===== src/rtl/wb_cmd_initiator.sv =====
// Single-outstanding Wishbone classic master: one bus cycle per command,
// response returned on a valid/ready port, with an optional no-ack timeout.
module wb_cmd_initiator #(
  parameter int unsigned     TO_W    = 16,
  parameter logic [TO_W-1:0] TIMEOUT = TO_W'(255)
) (
  input  logic        wb_clk_i,
  input  logic        wb_rst_i,
  input  logic        cmd_valid,
  output logic        cmd_ready,
  input  logic        cmd_we,
  input  logic [31:0] cmd_adr,
  input  logic [31:0] cmd_dat,
  input  logic [3:0]  cmd_sel,
  output logic        rsp_valid,
  input  logic        rsp_ready,
  output logic [31:0] rsp_dat,
  output logic        rsp_err,
  output logic [31:0] wb_adr_o,
  output logic [31:0] wb_dat_o,
  output logic [3:0]  wb_sel_o,
  output logic        wb_we_o,
  output logic        wb_cyc_o,
  output logic        wb_stb_o,
  input  logic        wb_ack_i,
  input  logic [31:0] wb_dat_i
);

  localparam logic [TO_W-1:0] TO_LAST = TIMEOUT - TO_W'(1);
  localparam bit              TO_EN   = (TIMEOUT != '0);

  typedef enum logic [1:0] {ST_IDLE, ST_BUS, ST_RESP} state_e;

  state_e          state_q, state_d;
  logic [TO_W-1:0] cnt_q, cnt_d;
  logic            rsp_valid_q, rsp_valid_d;
  logic [31:0]     rsp_dat_q, rsp_dat_d;
  logic            rsp_err_q, rsp_err_d;
  logic [31:0]     adr_q, adr_d;
  logic [31:0]     dat_q, dat_d;
  logic [3:0]      sel_q, sel_d;
  logic            we_q, we_d;
  logic            stb_q, stb_d;
  logic            to_hit;

  // Abort on the last permitted strobe cycle unless an ack arrives in it.
  assign to_hit = TO_EN && (cnt_q == TO_LAST);

  // Ready is a state decode, held low for the whole reset assertion.
  assign cmd_ready = (state_q == ST_IDLE) && !wb_rst_i;

  always_ff @(posedge wb_clk_i) begin
    if (wb_rst_i) state_q <= ST_IDLE;
    else          state_q <= state_d;
  end

  always_comb begin
    state_d = state_q;
    unique case (state_q)
      ST_IDLE: if (cmd_valid)            state_d = ST_BUS;
      ST_BUS:  if (wb_ack_i || to_hit)   state_d = ST_RESP;
      ST_RESP: if (rsp_ready)            state_d = ST_IDLE;
      default:                           state_d = ST_IDLE;
    endcase
  end

  always_comb begin
    cnt_d       = cnt_q;
    rsp_valid_d = rsp_valid_q;
    rsp_dat_d   = rsp_dat_q;
    rsp_err_d   = rsp_err_q;
    adr_d       = adr_q;
    dat_d       = dat_q;
    sel_d       = sel_q;
    we_d        = we_q;
    stb_d       = stb_q;
    unique case (state_q)
      ST_IDLE: begin
        if (cmd_valid) begin
          adr_d = cmd_adr;
          dat_d = cmd_dat;
          sel_d = cmd_sel;
          we_d  = cmd_we;
          stb_d = 1'b1;
          cnt_d = '0;
        end
      end
      ST_BUS: begin
        if (wb_ack_i) begin
          rsp_dat_d   = we_q ? 32'h0 : wb_dat_i;
          rsp_err_d   = 1'b0;
          rsp_valid_d = 1'b1;
          stb_d       = 1'b0;
        end else if (to_hit) begin
          rsp_dat_d   = 32'h0;
          rsp_err_d   = 1'b1;
          rsp_valid_d = 1'b1;
          stb_d       = 1'b0;
        end else if (cnt_q != '1) begin
          cnt_d = cnt_q + TO_W'(1);
        end
      end
      ST_RESP: begin
        if (rsp_ready) rsp_valid_d = 1'b0;
      end
      default: begin
        rsp_valid_d = 1'b0;
        stb_d       = 1'b0;
      end
    endcase
  end

  // Single strobe flop drives both cyc and stb so they always move together.
  always_ff @(posedge wb_clk_i) begin
    if (wb_rst_i) begin
      cnt_q       <= '0;
      rsp_valid_q <= 1'b0;
      rsp_dat_q   <= 32'h0;
      rsp_err_q   <= 1'b0;
      adr_q       <= 32'h0;
      dat_q       <= 32'h0;
      sel_q       <= 4'h0;
      we_q        <= 1'b0;
      stb_q       <= 1'b0;
    end else begin
      cnt_q       <= cnt_d;
      rsp_valid_q <= rsp_valid_d;
      rsp_dat_q   <= rsp_dat_d;
      rsp_err_q   <= rsp_err_d;
      adr_q       <= adr_d;
      dat_q       <= dat_d;
      sel_q       <= sel_d;
      we_q        <= we_d;
      stb_q       <= stb_d;
    end
  end

  assign rsp_valid = rsp_valid_q;
  assign rsp_dat   = rsp_dat_q;
  assign rsp_err   = rsp_err_q;
  assign wb_adr_o  = adr_q;
  assign wb_dat_o  = dat_q;
  assign wb_sel_o  = sel_q;
  assign wb_we_o   = we_q;
  assign wb_cyc_o  = stb_q;
  assign wb_stb_o  = stb_q;

endmodule


===== config.mk =====
export PLATFORM = ihp-sg13g2
export DESIGN_NAME = wb_cmd_initiator
export DESIGN_NICKNAME = d
export VERILOG_FILES = /design/src/rtl/wb_cmd_initiator.sv
export SDC_FILE = /design/constraint.sdc
export NUM_CORES = 1
export LEC_CHECK = 0
export BUFFER_PORTS_ARGS = -buffer_cell sg13g2_buf_2
export CELL_PAD_IN_SITES_DETAIL_PLACEMENT = 1
export CELL_PAD_IN_SITES_GLOBAL_PLACEMENT = 1
export CORE_MARGIN = 17
export CORE_UTILIZATION = 25
export DETAILED_ROUTE_END_ITERATION = 12
export MAX_ROUTING_LAYER = Metal4
export PLACE_DENSITY = 0.61
export SKIP_LAST_GASP = 1
export SLEW_MARGIN = 40
export SYNTH_ARGS = -nofsm -noshare
export SYNTH_HDL_FRONTEND = slang
export SYNTH_SLANG_ARGS = --single-unit

===== constraint.sdc =====
create_clock -name wb_clk_i -period 1.4 [get_ports wb_clk_i]
set_clock_uncertainty 0.15 [all_clocks]
set_input_delay 0.42 -clock wb_clk_i [delete_from_list [all_inputs] [get_ports wb_clk_i]]
set_output_delay 0.42 -clock wb_clk_i [all_outputs]
set_load 0.05 [all_outputs]

==> impl_metrics.py <==
metrics = {
    "status": {
        "status": "complete, but fails checks",
        "violations": "max-fanout violations, negative setup slack",
    },
    "worst_setup_path": {
        "start_kind": "flip-flop",
        "cpMostUsedCell": "buf_1",
        "r2r_start": "cnt_q[7]",
        "path_cells": "nand4_1, buf_1, nor2b_2, buf_1, a21oi_2, buf_1, nand2b_2, buf_2, buf_8, nand2_1, a21oi_1",
        "cp.required_ns": 1.50,
        "worst_path_max_delay_cell": "dfrbpq_1",
        "end_kind": "flip-flop",
        "reg2regPathDepth": 11,
        "path_max_fanout": 6,
        "r2r_slack_ns": -0.11,
        "r2r-end": "rsp_dat[8]",
        "slowest_delay_ns": 0.18,
        "worstPathArrival_ns": 1.61,
        "worstSetupPathType": "reg -> reg",
    },
    "worst_hold_path": {
        "worstHoldStart": "cmd_sel[3]",
        "holdCritPathClass": "in -> reg",
        "whs_endpoint": "wb_sel_o[3]",
        "hold_depth": 3,
    },
    "global_routing": {
        "grt_pass1_vias": 6115,
        "grt_usage": 0.0892,
        "grt_max_degree": 17,
        "antenna_found_initial": 0,
        "grt_pass1_wl_microns": 41700,
        "grt_overflow": 0,
    },
    "die": {
        "coreArea_sq_mm": 0.0404,
        "rows": 53,
        "num_io_pins": 212,
        "dieArea_sq_mm": 0.0558,
        "die_width_microns": 236,
        "die_h_microns": 236,
        "initial_core_util": 0.253,
        "tap_cells": 0,
    },
    "yosys": {
        "syn_area_per_cell_sq_um": 17.0,
        "syn_inst": 603,
        "synthMuxAreaShare": 0.00177,
        "yosys.area_share.simple": 0.222,
        "synth_ff_type": "dfrbpq_1",
        "yosys_register_bits": 122,
        "synth_cell_types": 30,
        "netlist_area_sq_mm": 0.0102,
        "ys_warn_count": 1,
        "synth_xor_area_frac": 0,
        "synth_comb_area_leader": "simple AND/OR/NAND/NOR gates",
        "synth-seq-area-share": 0.584,
        "synth_compound_area_frac": 0.130,
    },
    "clocking": {
        "cts_buffer_depth": 3,
        "clock-root-buffer": "buf_8",
        "cts.sinks": 122,
        "clk_pin_slew_ns": 0.02,
        "clkLatencyLatePin_ns": 0.38,
        "cts_tree": "done",
        "h-tree-depth": 5,
        "cts_buffers": 49,
    },
    "pwr": {
        "powerDensity_mw_per_mm2": 687,
        "p_leak_uw": 1.55,
        "ir_worst_vdd_mv": 13.3,
    },
    "place": {
        "place_congestion": 0.622,
        "post-dp-hpwl_microns": 21900,
        "io_buffers": 211,
        "postPlaceCellArea_sq_mm": 0.0136,
        "placed_cells": 1001,
    },
    "cells_and_area": {
        "fillCellCount": 2857,
        "antenna_cells": 0,
        "area_delta_synth_final_pct": 55.4,
        "stdcell_area_sq_mm": 0.0159,
        "nets": 1177,
        "drive_gt1_frac": 0.367,
        "fin_util": 0.394,
        "fin_cells": 1075,
    },
    "detailed_routing": {
        "highest_layer": "Metal4",
        "wl_metal4_microns": 165,
        "drtIter0Drc": 198,
        "wl_metal3_microns": 12400,
        "ant_nets": 0,
        "viasPerCell": 5.04,
        "drc": 0,
        "wl_per_cell_microns": 26.0,
        "finalWirelength_microns": 27900,
        "dr.pass1.iters": 4,
        "vias": 5419,
        "metal2_length_microns": 15400,
    },
    "sta": {
        "worstMarginPinSlew_ns": 0.229,
        "setup_tns_ns": -3.53,
        "fin_crit_ns": 1.51,
        "slew_headroom": 0.908,
        "slew_viol_final": 0,
        "worst_slack_ns": -0.109,
        "drv_fanout": 1,
        "holdWs_ns": 0.0671,
        "rsz0062_at_grt": "true",
        "finalHoldViolCount": 0,
        "finalSetupViolations": 49,
        "max_freq_mhz": 663,
        "fin_crit_sh": 1.08,
    },
    "run": {
        "drv_cap": 0,
    },
}
## layout make-up
| cell class | count | area [sq um] | area share |
|---|---|---|---|
| clock inverter | 6 | 32.7 | 0.00205 |
| tie | 122 | 885 | 0.0557 |
| timing repair buffer | 350 | 3560 | 0.224 |
| clock buffer | 49 | 1500 | 0.0946 |
| sequential | 122 | 5980 | 0.376 |
| multi-input combinational | 418 | 3890 | 0.245 |
| inverter | 8 | 43.5 | 0.00274 |
## report_power, final
group          total, uW  internal, uW  switching (uW)
Combinational       1170           452             720
Sequential          4990          4940            53.7
Clock               4770          3400            1370
## cells in the mapped netlist, drive strengths merged, types with 2 or more instances
cell type,count,area (sq um)
nand3,36,327
a221oi,2,29.0
and2,7,63.5
o21ai,15,136
nor4,3,43.5
inv,8,43.5
nand2b,4,36.3
nor3,8,79.8
and3,4,50.8
nand4,7,76.2
buf,54,584
nor2,12,94.3
or4,7,102
nor2b,6,54.4
dfrbpq,122,5980
nand2,179,1300
a21oi,123,1160
or2,3,27.2
## stage by stage
stage / total power [uW] / worst slack (ns)
2_1_floorplan: 5650 / -0.0359
3_3_place_gp: 6080 / -0.129
3_5_place_dp: 6090 / -0.198
4_1_cts: 11000 / -0.0708
5_1_grt: 11300 / -0.268
6_report: 10900 / -0.109
## placed cells by master, fill, tap and decap left out, types with 14 or more instances in the layout
cell type	netlist	layout
buf_2	6	237
nand2_2	1	28
dfrbpq_1	122	120
nand2_1	178	151
a21oi_2	9	32
nand3_1	36	36
buf_1	39	80
buf_8	6	58
inv_1	8	14
o21ai_1	15	15
buf_16	2	20
tiehi	1	122
a21oi_1	114	91
## cell families after synthesis
group / after synthesis
muxes: 1
AOI/OAI and AO/OA: 140
other: 1
and+or+nand+nor: 277
DFF: 122
buffers and inverters: 62
## worst max path at each step
| stage | start | endpoint | slack [ns] | cells past startpoint |
|---|---|---|---|---|
| 2_1_floorplan | cnt_q[0] | cnt_q[11] | -0.04 | 9 |
| 3_3_place_gp | wb_ack_i | cnt_q[8] | -0.13 | 7 |
| 3_5_place_dp | cnt_q[11] | rsp_dat[8] | -0.20 | 8 |
| 4_1_cts | cnt_q[4] | cnt_q[2] | -0.07 | 9 |
| 5_1_grt | cnt_q[0] | cnt_q[6] | -0.27 | 10 |
| 6_report | cnt_q[7] | rsp_dat[8] | -0.11 | 11 |
## worst max-delay path, delay by kind of cell (launching register included)
| family | cells | cell delay [ns] |
|---|---|---|
| AO/OA/AOI/OAI | 2 | 0.14 |
| buffers and inverters | 5 | 0.50 |
| flip-flops | 1 | 0.18 |
| AND/OR/NAND/NOR | 4 | 0.43 |
## flip-flops by register name, indices dropped and copies added (netlist names)
name       flops
rsp_dat       32
wb_adr_o      32
wb_dat_o      32
cnt_q         16
wb_sel_o       4
state_q        2
rsp_err        1
rsp_valid      1
wb_cyc_o       1
wb_we_o        1
## routing by layer
layer,GRT usage,vias up
Metal1,-,2939
Metal2,0.156,2454
Metal3,0.107,26
Metal4,0,0
Metal5,-,-
## repair_timing
| item | 4_1_cts | 5_1_grt |
|---|---|---|
| pin swaps | 10 | 38 |
| endpoints found under the setup margin | 50 | 105 |
| setup buffers | 14 | 9 |
| hold buffers | 0 | 0 |
| cloned | 0 | 0 |
| resized for setup | 27 | 78 |
No activity file was read; power rests on OpenSTA's default activity.
